==> config.mk <==
export PLATFORM = asap7
export DESIGN_NAME = spi_bus_arbiter
export DESIGN_NICKNAME = d
export VERILOG_FILES = /design/src/rtl/spi_bus_arbiter_pkg.sv /design/src/rtl/spi_bus_arbiter_shifter.sv /design/src/rtl/spi_bus_arbiter.sv
export SDC_FILE = /design/constraint.sdc
export NUM_CORES = 1
export LEC_CHECK = 0
export ABC_AREA = 1
export BUFFER_PORTS_ARGS = -buffer_cell BUFx2_ASAP7_75t_R
export CAP_MARGIN = 40
export CORE_MARGIN = 1.5
export CORE_UTILIZATION = 40
export CORNER = WC
export CTS_CLUSTER_SIZE = 30
export DETAILED_ROUTE_END_ITERATION = 10
export HOLD_SLACK_MARGIN = 15.0
export SETUP_SLACK_MARGIN = 30.0
export SLEW_MARGIN = 15
export SYNTH_ARGS = -nofsm -noshare
export SYNTH_HDL_FRONTEND = slang
export SYNTH_SLANG_ARGS = --single-unit
==> constraint.sdc <==
# times in ps, capacitances in fF
create_clock -name clk -period 825 [get_ports clk]
set_clock_uncertainty 5 [all_clocks]
set_input_delay 82.5 -clock clk [delete_from_list [all_inputs] [get_ports clk]]
set_output_delay 82.5 -clock clk [all_outputs]
set_load 3 [all_outputs]
==> src/rtl/spi_bus_arbiter_pkg.sv <==
`default_nettype none
// ============================================================================
//  Module   : spi_bus_arbiter_pkg
//  Purpose  : Shared state encoding, byte width and round-robin pick helper
//             for the SPI bus arbiter.
//  Revision : 1.0
// ============================================================================
package spi_bus_arbiter_pkg;

  localparam int unsigned C_BYTE_W  = 8;
  localparam int unsigned C_MAX_REQ = 4;

  typedef enum logic [2:0] {
    IDLE  = 3'd0,
    LOAD  = 3'd1,
    SHIFT = 3'd2,
    DONE  = 3'd3,
    GAP   = 3'd4
  } state_t;

  // First valid requester at or after ptr, wrapping at num; returns ptr if none.
  function automatic logic [1:0] rr_pick(input logic [C_MAX_REQ-1:0] valid,
                                         input logic [1:0]           ptr,
                                         input logic [2:0]           num);
    logic [1:0] pick;
    logic       found;
    logic [2:0] idx;
    pick  = ptr;
    found = 1'b0;
    for (int i = 0; i < C_MAX_REQ; i++) begin
      idx = {1'b0, ptr} + 3'(i);
      if (idx >= num) idx = idx - num;
      if (!found && (3'(i) < num) && valid[idx[1:0]]) begin
        pick  = idx[1:0];
        found = 1'b1;
      end
    end
    return pick;
  endfunction

endpackage
`default_nettype wire

==> src/rtl/spi_bus_arbiter_shifter.sv <==
`default_nettype none
// ============================================================================
//  Module   : spi_bus_arbiter_shifter
//  Purpose  : SPI mode-0 byte engine: sclk divider, bit counter, MSB-first
//             shift-out and miso capture on each rising sclk.
//  Revision : 1.0
// ============================================================================
module spi_bus_arbiter_shifter
  import spi_bus_arbiter_pkg::*;
#(
  parameter int unsigned CLK_DIV = 4
) (
  input  logic                clk,
  input  logic                reset,
  input  logic                start,
  input  logic [C_BYTE_W-1:0] tx_byte,
  input  logic                miso,
  output logic                sclk,
  output logic                mosi,
  output logic                done,
  output logic [C_BYTE_W-1:0] rx_byte
);

  localparam int unsigned DIV_W = (CLK_DIV > 1) ? $clog2(CLK_DIV) : 1;
  localparam logic [DIV_W-1:0] C_DIV_LAST = DIV_W'(CLK_DIV - 1);

  logic                r_active;
  logic                r_phase;
  logic [DIV_W-1:0]    r_div;
  logic [2:0]          r_bit;
  logic [C_BYTE_W-1:0] r_sr;
  logic [C_BYTE_W-1:0] r_rx;
  logic                r_done;
  logic                w_half_end;

  assign w_half_end = (r_div == C_DIV_LAST);

  always_ff @(posedge clk) begin
    if (reset) begin
      r_active <= 1'b0;
      r_phase  <= 1'b0;
      r_div    <= '0;
      r_bit    <= '0;
      r_sr     <= '0;
      r_rx     <= '0;
      r_done   <= 1'b0;
    end else begin
      r_done <= 1'b0;
      if (start) begin
        r_active <= 1'b1;
        r_phase  <= 1'b0;
        r_div    <= '0;
        r_bit    <= '0;
        r_sr     <= tx_byte;
      end else if (r_active) begin
        // First cycle of the high half is the rising sclk edge.
        if (r_phase && (r_div == '0)) r_rx <= {r_rx[C_BYTE_W-2:0], miso};
        if (w_half_end) begin
          r_div   <= '0;
          r_phase <= ~r_phase;
          if (r_phase) begin
            r_sr  <= {r_sr[C_BYTE_W-2:0], 1'b0};
            r_bit <= r_bit + 3'd1;
            if (r_bit == 3'd7) begin
              r_active <= 1'b0;
              r_done   <= 1'b1;
            end
          end
        end else begin
          r_div <= r_div + 1'b1;
        end
      end
    end
  end

  // Bit 7 is presented combinationally in the load cycle, ahead of the register.
  assign mosi    = start ? tx_byte[C_BYTE_W-1] : r_sr[C_BYTE_W-1];
  assign sclk    = r_active & r_phase;
  assign done    = r_done;
  assign rx_byte = r_rx;

endmodule
`default_nettype wire

==> src/rtl/spi_bus_arbiter.sv <==
`default_nettype none
// ============================================================================
//  Module   : spi_bus_arbiter
//  Purpose  : Round-robin sharing of one SPI master among NUM_REQ requesters,
//             one whole transaction per grant.
//  Options  : SPI_BUS_ARBITER_TIMEOUT_EN adds err and a LOAD stall timeout.
//  Revision : 1.0
// ============================================================================
module spi_bus_arbiter
  import spi_bus_arbiter_pkg::*;
#(
  parameter int unsigned NUM_REQ = 2,
  parameter int unsigned CLK_DIV = 4,
  parameter int unsigned CS_GAP  = 2,
  parameter int unsigned TIMEOUT = 255
) (
  input  logic                         clk,
  input  logic                         reset,
  input  logic [NUM_REQ-1:0]           req_valid,
  input  logic [C_BYTE_W*NUM_REQ-1:0]  req_data,
  input  logic [NUM_REQ-1:0]           req_last,
  output logic [NUM_REQ-1:0]           req_ready,
  output logic [NUM_REQ-1:0]           rsp_valid,
  output logic [C_BYTE_W-1:0]          rsp_data,
  output logic [NUM_REQ-1:0]           grant,
  output logic                         busy,
  output logic                         spi_sclk,
  output logic                         spi_ss,
  output logic                         spi_mosi,
  input  logic                         spi_miso
`ifdef SPI_BUS_ARBITER_TIMEOUT_EN
  ,
  output logic                         err
`endif
);

  localparam int unsigned GAP_W = (CS_GAP > 1) ? $clog2(CS_GAP) : 1;
  localparam logic [GAP_W-1:0] C_GAP_LAST = GAP_W'(CS_GAP - 1);

  state_t                      r_state;
  state_t                      w_state_next;
  logic [1:0]                  r_owner;
  logic [1:0]                  r_ptr;
  logic [NUM_REQ-1:0]          r_grant;
  logic                        r_last;
  logic [GAP_W-1:0]            r_gap_cnt;

  logic [C_MAX_REQ-1:0]        w_valid_pad;
  logic [C_MAX_REQ-1:0]        w_last_pad;
  logic [C_BYTE_W*C_MAX_REQ-1:0] w_data_pad;
  logic [1:0]                  w_pick;
  logic [NUM_REQ-1:0]          w_owner_onehot;
  logic [NUM_REQ-1:0]          w_pick_onehot;
  logic                        w_start;
  logic                        w_ready;
  logic                        w_rsp;
  logic                        w_gap_done;
  logic                        w_shift_done;

`ifdef SPI_BUS_ARBITER_TIMEOUT_EN
  localparam int unsigned STALL_W = $clog2(TIMEOUT + 1);
  localparam logic [STALL_W-1:0] C_STALL_LAST = STALL_W'(TIMEOUT - 1);
  logic [STALL_W-1:0] r_stall;
  logic               w_timeout;
`else
  if (TIMEOUT == 0) begin : g_timeout_unused
  end
`endif

  always_comb begin
    w_valid_pad = '0;
    w_last_pad  = '0;
    w_data_pad  = '0;
    w_valid_pad[NUM_REQ-1:0]          = req_valid;
    w_last_pad[NUM_REQ-1:0]           = req_last;
    w_data_pad[C_BYTE_W*NUM_REQ-1:0]  = req_data;
  end

  assign w_pick         = rr_pick(w_valid_pad, r_ptr, 3'(NUM_REQ));
  assign w_owner_onehot = {{(NUM_REQ-1){1'b0}}, 1'b1} << r_owner;
  assign w_pick_onehot  = {{(NUM_REQ-1){1'b0}}, 1'b1} << w_pick;

  always_ff @(posedge clk) begin
    if (reset) r_state <= IDLE;
    else       r_state <= w_state_next;
  end

  always_comb begin
    w_state_next = r_state;
    w_start      = 1'b0;
    w_ready      = 1'b0;
    w_rsp        = 1'b0;
    w_gap_done   = 1'b0;
`ifdef SPI_BUS_ARBITER_TIMEOUT_EN
    w_timeout    = 1'b0;
`endif
    case (r_state)
      IDLE:  if (|req_valid) w_state_next = LOAD;
      LOAD: begin
        if (w_valid_pad[r_owner]) begin
          w_start      = 1'b1;
          w_ready      = 1'b1;
          w_state_next = SHIFT;
        end
`ifdef SPI_BUS_ARBITER_TIMEOUT_EN
        else if (r_stall == C_STALL_LAST) begin
          w_timeout    = 1'b1;
          w_state_next = GAP;
        end
`endif
      end
      SHIFT: if (w_shift_done) w_state_next = DONE;
      DONE: begin
        w_rsp        = 1'b1;
        w_state_next = r_last ? GAP : LOAD;
      end
      GAP: begin
        if (r_gap_cnt == C_GAP_LAST) begin
          w_gap_done   = 1'b1;
          w_state_next = IDLE;
        end
      end
      default: w_state_next = IDLE;
    endcase
  end

  always_ff @(posedge clk) begin
    if (reset) begin
      r_owner   <= '0;
      r_ptr     <= '0;
      r_grant   <= '0;
      r_last    <= 1'b0;
      r_gap_cnt <= '0;
    end else begin
      if ((r_state == IDLE) && (|req_valid)) begin
        r_owner <= w_pick;
        r_grant <= w_pick_onehot;
      end
      if (w_start) r_last <= w_last_pad[r_owner];
      if (r_state == GAP) r_gap_cnt <= r_gap_cnt + 1'b1;
      else                r_gap_cnt <= '0;
      // The pointer moves only when a transaction fully releases the bus.
      if (w_gap_done) begin
        r_grant <= '0;
        r_ptr   <= (r_owner == 2'(NUM_REQ - 1)) ? 2'd0 : r_owner + 2'd1;
      end
    end
  end

`ifdef SPI_BUS_ARBITER_TIMEOUT_EN
  always_ff @(posedge clk) begin
    if (reset)                                           r_stall <= '0;
    else if ((r_state == LOAD) && !w_valid_pad[r_owner]) r_stall <= r_stall + 1'b1;
    else                                                 r_stall <= '0;
  end
  assign err = w_timeout;
`endif

  spi_bus_arbiter_shifter #(
    .CLK_DIV (CLK_DIV)
  ) u_shifter (
    .clk     (clk),
    .reset   (reset),
    .start   (w_start),
    .tx_byte (w_data_pad[{r_owner, 3'b000} +: C_BYTE_W]),
    .miso    (spi_miso),
    .sclk    (spi_sclk),
    .mosi    (spi_mosi),
    .done    (w_shift_done),
    .rx_byte (rsp_data)
  );

  assign req_ready = w_ready ? w_owner_onehot : '0;
  assign rsp_valid = w_rsp   ? w_owner_onehot : '0;
  assign grant     = r_grant;
  assign busy      = (r_state != IDLE);
  assign spi_ss    = (r_state == IDLE) || (r_state == GAP);

endmodule
`default_nettype wire

==> summary.md, run 1 <==
| Metric | Value |
|---|---|
| Status | finished, final reports clean |
| Share of layout cells above drive strength 1 | 0.306 |
| DR iter-0 viols | 21 |
| Path length in cells of the critical path | 7 |
| Layout area overhead | 12.6% |
| Slew Limit Fails | 0 |
| Cell family with most CP delay | flip-flops |
| CP Data Required Time | 738 ps |
| WHS Endpoint | u_shifter.rx_byte[0] |
| Register-to-Register Path Depth | 7 |
| Setup TNS | 0 ps |
| Remaining Overflow, GRT | 0 |
| MaxCap Viol Count | 0 |
| Final hold viol count | 0 |
| FP Rows | 32 |
| WL M2 | 261 um |
| Hold-fix buffer count after cts | 0 |
| Core Footprint | 76.0 um2 |
| Peak supply drop | 947 uV |
| Reg2reg setup slack | 330 ps |
| RR Startpoint | r_state[0] |
| DRC viols | 0 |
| Drt pass-1 iters | 2 |
| DP HPWL | 431 um |
| WP data arrival | 508 ps |
| Final wirelength | 545 um |
| Port Buf Inserts | 40 |
| Fin nets | 316 |
| Wire length on M4 | 50 um |
| CP Cell Sequence | INVx2 > NAND2x1 > NOR2x1 > OAI21x1 > NOR2x1 > AO21x1 > BUFx2 |
| Max-slew headroom | 0.329 |
| Worst hold path stage count | 3 |
| Period minus WS final | 595 ps |
| Gr usage total | 0.0505 |
| Avg Cell Area, Syn | 0.123 um2 |
| Worst setup SP type | flip-flop |
| CTS Root Cell | BUFx2 |
| Routability Congestion | 0.520 |
| H-tree depth | 2 |
| Footprint of the multi-input gates | 17.5 um2 |
| Non-Filler Instances | 358 |
| Buf/Inv on CP | 2 |
| Fmax | 1680 MHz |
| Top routing layer in use | M5 |
| Final Setup Violations | 0 |
| Critical Path Max Stage Delay | 138 ps |
| Worst setup EP type | primary output |
| Wirelength per Cell | 1.52 um |
| Vias/cell | 5.75 |
| Final worst path period share | 0.721 |
| FFs w/ async S/R, synth | 0 |
| Synthesized instance count | 256 |
| Synth Flop Type | DFFHQNx1 |
| CTS Buffer Depth | 2 |
| LEAKAGE | 445 nW |
| Largest net degree at the start of global routing | 18 |
| Synth Warn # | 1 |
| Measured slew at the worst slew-check pin | 215 ps |
| Slowest cell on crit path | DFFHQNx1 |
| Initial Util | 0.413 |
| CTS Sinks | 35 |
| Worst Hold Class | input port to flip-flop |
| Netlist Area Pre-Place | 31.4 um2 |
| CTS Buf Count | 5 |
| Die area | 141 um2 |
| Post-DRT Antenna Nets | 0 |
| Sequential share of the synthesized area | 0.325 |
| Seq cells post-synth | 35 |
| Fin util | 0.465 |
| Critical Path Most Common Cell | NOR2x1 |
| Insertion delay to the later sink of the worst-skew pair | 76 ps |
| Reg clk slew, reported paths | 49 ps |
| Die Wd | 11.9 um |
| Reg2reg end | u_shifter.rx_byte[5] |
| Crit Path Max Fanout | 8 |
| Setup bufs post-CTS | 0 |
| Vias post-DR | 2,059 |
| Die height | 11.9 um |
| Global-route wire length before repair | 910 um |
| RSZ-0062 raised after global routing | false |
| Finished Cell Area | 35.3 um2 |
| PostCTS Resize Cnt | 0 |
| Fillers | 429 |
| Pwr Density | 3540 nW/um2 |
| DR WL M3 | 216 um |
| CTS tree | done |
| Diode count | 0 |
| Vias in the first global route | 2,018 |
| WS Path Type | flip-flop to primary output |
| Sequential cell area | 10.2 um2 |
| Synth unique cells | 32 |
| Syn_nets | 279 |
| Placed inst area | 34.6 um2 |
| Boundary Pins | 41 |
| Placed cells | 350 |
| Hold Crit Start | spi_miso |
[power breakdown]
part,total (mW),switching (mW),internal (mW),leakage (nW)
Sequential,0.0533,0.00639,0.0468,89.9
Clock,0.0233,0.0127,0.0106,10.8
Combinational,0.0485,0.0282,0.0200,345
[cell usage in the layout (no fill, tap or decap)]
cell | Yosys | routed
INVx4 | 1 | 1
AND4x2 | 4 | 4
BUFx10 | 0 | 1
OR3x1 | 8 | 8
DFFHQNx1 | 35 | 35
AND2x4 | 3 | 3
XNOR2x2 | 1 | 1
AOI21x1 | 16 | 16
OAI21x1 | 12 | 12
BUFx2 | 1 | 47
AOI22x1 | 2 | 2
AO21x1 | 21 | 21
NAND3x1 | 2 | 2
XOR2x2 | 1 | 1
AND2x2 | 13 | 13
INVx2 | 2 | 2
NOR3x1 | 3 | 3
NOR2x2 | 10 | 10
NAND2x1 | 27 | 27
AND3x1 | 7 | 7
OR4x1 | 1 | 1
NAND3x2 | 1 | 1
AO22x1 | 5 | 5
INVx8 | 1 | 1
NOR2x1 | 25 | 25
AND3x4 | 1 | 1
INVx1 | 40 | 40
OA21x2 | 4 | 4
[cell type report]
cell class	count	share of cell area
Multi-Input combinational cell	167	0.496
Sequential cell	35	0.289
Timing Repair Buffer	40	0.0825
Inverter	44	0.0594
Tap cell	64	0.0528
Clock buffer	8	0.0202
[metal layers]
| layer | vias up | global-route usage |
|---|---|---|
| M1 | 885 | - |
| M2 | 1071 | 0.126 |
| M3 | 88 | 0.0838 |
| M4 | 15 | 0.0252 |
| M5 | 0 | 0.0143 |
| M6 | 0 | 0 |
| M7 | - | 0 |
[per-stage QoR]
step	setup WS (ps)	hold WS [ps]	power [mW]
final	230	33.7	0.125
after global routing	198	25.5	0.130
after CTS	224	29.9	0.126
after detailed placement	321	93.7	0.104
after global placement	327	93.4	0.104
after floorplan	405	89.8	0.100
[synth_stat cells (3+ instances only)]
cell type  number  area share
INVx1          40       0.056
DFFHQNx1       35        0.33
NAND2x1        27       0.075
NOR2x1         25       0.070
AO21x1         21       0.059
AOI21x1        16       0.059
AND2x2         13       0.036
OAI21x1        12       0.045
NOR2x2         10       0.046
OR3x1           8       0.022
AND3x1          7       0.020
AO22x1          5       0.021
AND4x2          4       0.015
OA21x2          4       0.013
AND2x4          3       0.014
BUFx6f          3       0.014
NOR3x1          3       0.015
[kinds of logic after synthesis]
group | Yosys count | share of synthesized area
simple gates | 105 | 0.343
compound gates | 60 | 0.206
flops | 35 | 0.325
buf+inv | 54 | 0.116
xor+xnor | 2 | 0.0102
[worst max-delay path by stage]
stage	to	startpoint	slack, ps
global placement	spi_mosi	r_owner[0]	327
CTS	spi_mosi	r_owner[0]	224
global route	spi_mosi	r_owner[0]	198
detailed placement	spi_mosi	r_owner[0]	321
finish	spi_mosi	r_owner[0]	230
floorplan	spi_mosi	r_owner[0]	405
[flip-flops by register name, summed over array words and instances, names as in the netlist, 2 cells and up]
name               cells
u_shifter.r_sr         8
r_state                3
grant                  2
r_ptr                  2
r_owner                2
u_shifter.r_bit        3
u_shifter.rx_byte      8
u_shifter.r_div        2
[worst register-to-register path: stages, from the launching register on]
cell	delay, ps
DFFHQNx1	146
INVx8	25
AND3x4	49
INVx4	17
NOR2x2	67
NOR2x2	90
AND2x2	59
NOR2x2	16
No activity file was read; power rests on OpenSTA's default activity.
==> run 2: changes to the inputs <==
Clock period 825 ps to 560 ps, I/O delays scaled along.
==> run 2 against run 1 <==
Worst hold slack worse by 13 ps. First-iteration DRC count up 48%. Design area up 2.6%. Clock power up 98%. Global-route usage down 0.12 points. Clock-buffer cell count unchanged. Setup slack worse by 170 ps. Critical path type unchanged. Largest power group unchanged. Highest routed layer unchanged.
==> summary.md, run 2 (same netlist as run 1, synthesis figures left out) <==
| Metric | Value |
|---|---|
| Status | finished, final reports clean |
| Wirelength per Cell | 1.49 um |
| Drt pass-1 iters | 2 |
| Boundary Pins | 41 |
| DP HPWL | 440 um |
| FP Rows | 32 |
| Insertion delay to the later sink of the worst-skew pair | 78 ps |
| H-tree depth | 2 |
| Layout area overhead | 15.6% |
| Vias post-DR | 2,038 |
| DR WL M3 | 223 um |
| Most frequent cells in the layout | 53 x BUFx2, 40 x INVx1, 33 x DFFHQNx1 |
| Gr usage total | 0.0493 |
| DRC viols | 0 |
| CP Data Required Time | 499 ps |
| Initial Util | 0.413 |
| Peak supply drop | 1680 uV |
| Routability Congestion | 0.521 |
| Period minus WS final | 497 ps |
| Post-DRT Antenna Nets | 0 |
| Final wirelength | 547 um |
| Final worst path period share | 0.888 |
| Core Footprint | 76.0 um2 |
| DR iter-0 viols | 31 |
| CTS Root Cell | BUFx2 |
| Pwr Density | 5450 nW/um2 |
| Die area | 141 um2 |
| MaxCap Viol Count | 0 |
| Worst setup SP type | flip-flop |
| Fin nets | 324 |
| Crit Path Max Fanout | 7 |
| WS Path Type | flip-flop to primary output |
| Diode count | 0 |
| Reg clk slew, reported paths | 52 ps |
| Total power after layout | 0.198 mW |
| Share of layout cells above drive strength 1 | 0.331 |
| CTS tree | done |
| Fmax | 2010 MHz |
| Setup TNS | 0 ps |
| CTS Buf Count | 5 |
| Die height | 11.9 um |
| Vias in the first global route | 1,973 |
| Remaining Overflow, GRT | 0 |
| WP data arrival | 436 ps |
| Max-slew headroom | 0.313 |
| LEAKAGE | 465 nW |
| Die Wd | 11.9 um |
| Worst setup EP type | primary output |
| Port Buf Inserts | 40 |
| Final hold viol count | 0 |
| Vias/cell | 5.57 |
| Top routing layer in use | M5 |
| Wire length on M4 | 56 um |
| WL M2 | 249 um |
| Largest net degree at the start of global routing | 17 |
| Measured slew at the worst slew-check pin | 220 ps |
| CTS Buffer Depth | 2 |
| CTS Sinks | 35 |
| Worst Hold Class | input port to flip-flop |
| Most common cell after layout, fill and taps aside | BUFx2 |
| Slew Limit Fails | 0 |
| Global-route wire length before repair | 885 um |
| RSZ-0062 raised after global routing | false |
| Final Setup Violations | 0 |
run 2: changes by cell type in the layout (fill, tap and decap cells not counted), sizes merged:
| cell | before | now |
|---|---|---|
| BUF | 48 | 56 |
run 2: worst paths after layout:
kind / from / endpoint / cells past startpoint / slack [ps]
worst min-delay path: req_valid[1] / grant[0] / 4 / 21
worst max register to register: r_owner[0] / u_shifter.r_sr[6] / 8 / 117
worst max-delay path: r_state[1] / spi_mosi / 5 / 63
worst min register to register: grant[0] / grant[0] / 2 / 93
run 2: layout make-up:
type                    instances  area, um2
inverters                      44       2.10
multi-input cells             167       17.5
clock buffers                   8       1.04
repair buffers                 48       3.50
well taps                      64       1.87
fillers                       440       39.8
flip-flops and latches         35       10.2
run 2: worst max-delay path, stage by stage, from the launching register on:
cell      delay [ps]
DFFHQNx1         136
AND3x4            78
OAI21x1           28
NOR2x1            38
AO21x1            39
BUFx2             37
run 2: where the power goes:
part	total (mW)	switching (mW)	leakage (nW)	internal [mW]
clock network	0.0461	0.0199	18.4	0.0261
logic	0.0737	0.0423	355	0.0310
registers	0.0779	0.00865	91.0	0.0691
total	0.198	0.0709	465	0.126
run 2: metal layers:
metal | GRT usage | up-vias
M1 | - | 901
M2 | 0.116 | 1043
M3 | 0.0845 | 76
M4 | 0.0272 | 18
M5 | 0.0152 | 0
M6 | 0 | 0
M7 | 0 | -
run 2: through the flow:
step                      hold WS [ps]  instance area (um2)  setup WS (ps)   util  std cells
final                             20.9                 36.3           62.9  0.477        366
after global routing              15.8                 36.3           37.6  0.477        366
after CTS                         17.3                 36.1           44.5  0.475        364
after detailed placement          93.4                 34.8            103  0.458        353
after global placement            93.9                 34.8            111  0.458        353
after floorplan                   64.3                 31.4            166      -        256
run 2: repair_timing:
action	4_1_cts	5_1_grt
hold buffers	1	0
gates resized for setup	1	1
hold endpoints to repair	1	0
pin swaps	0	0
endpoints found under the setup margin	1	1
setup buffers	2	2
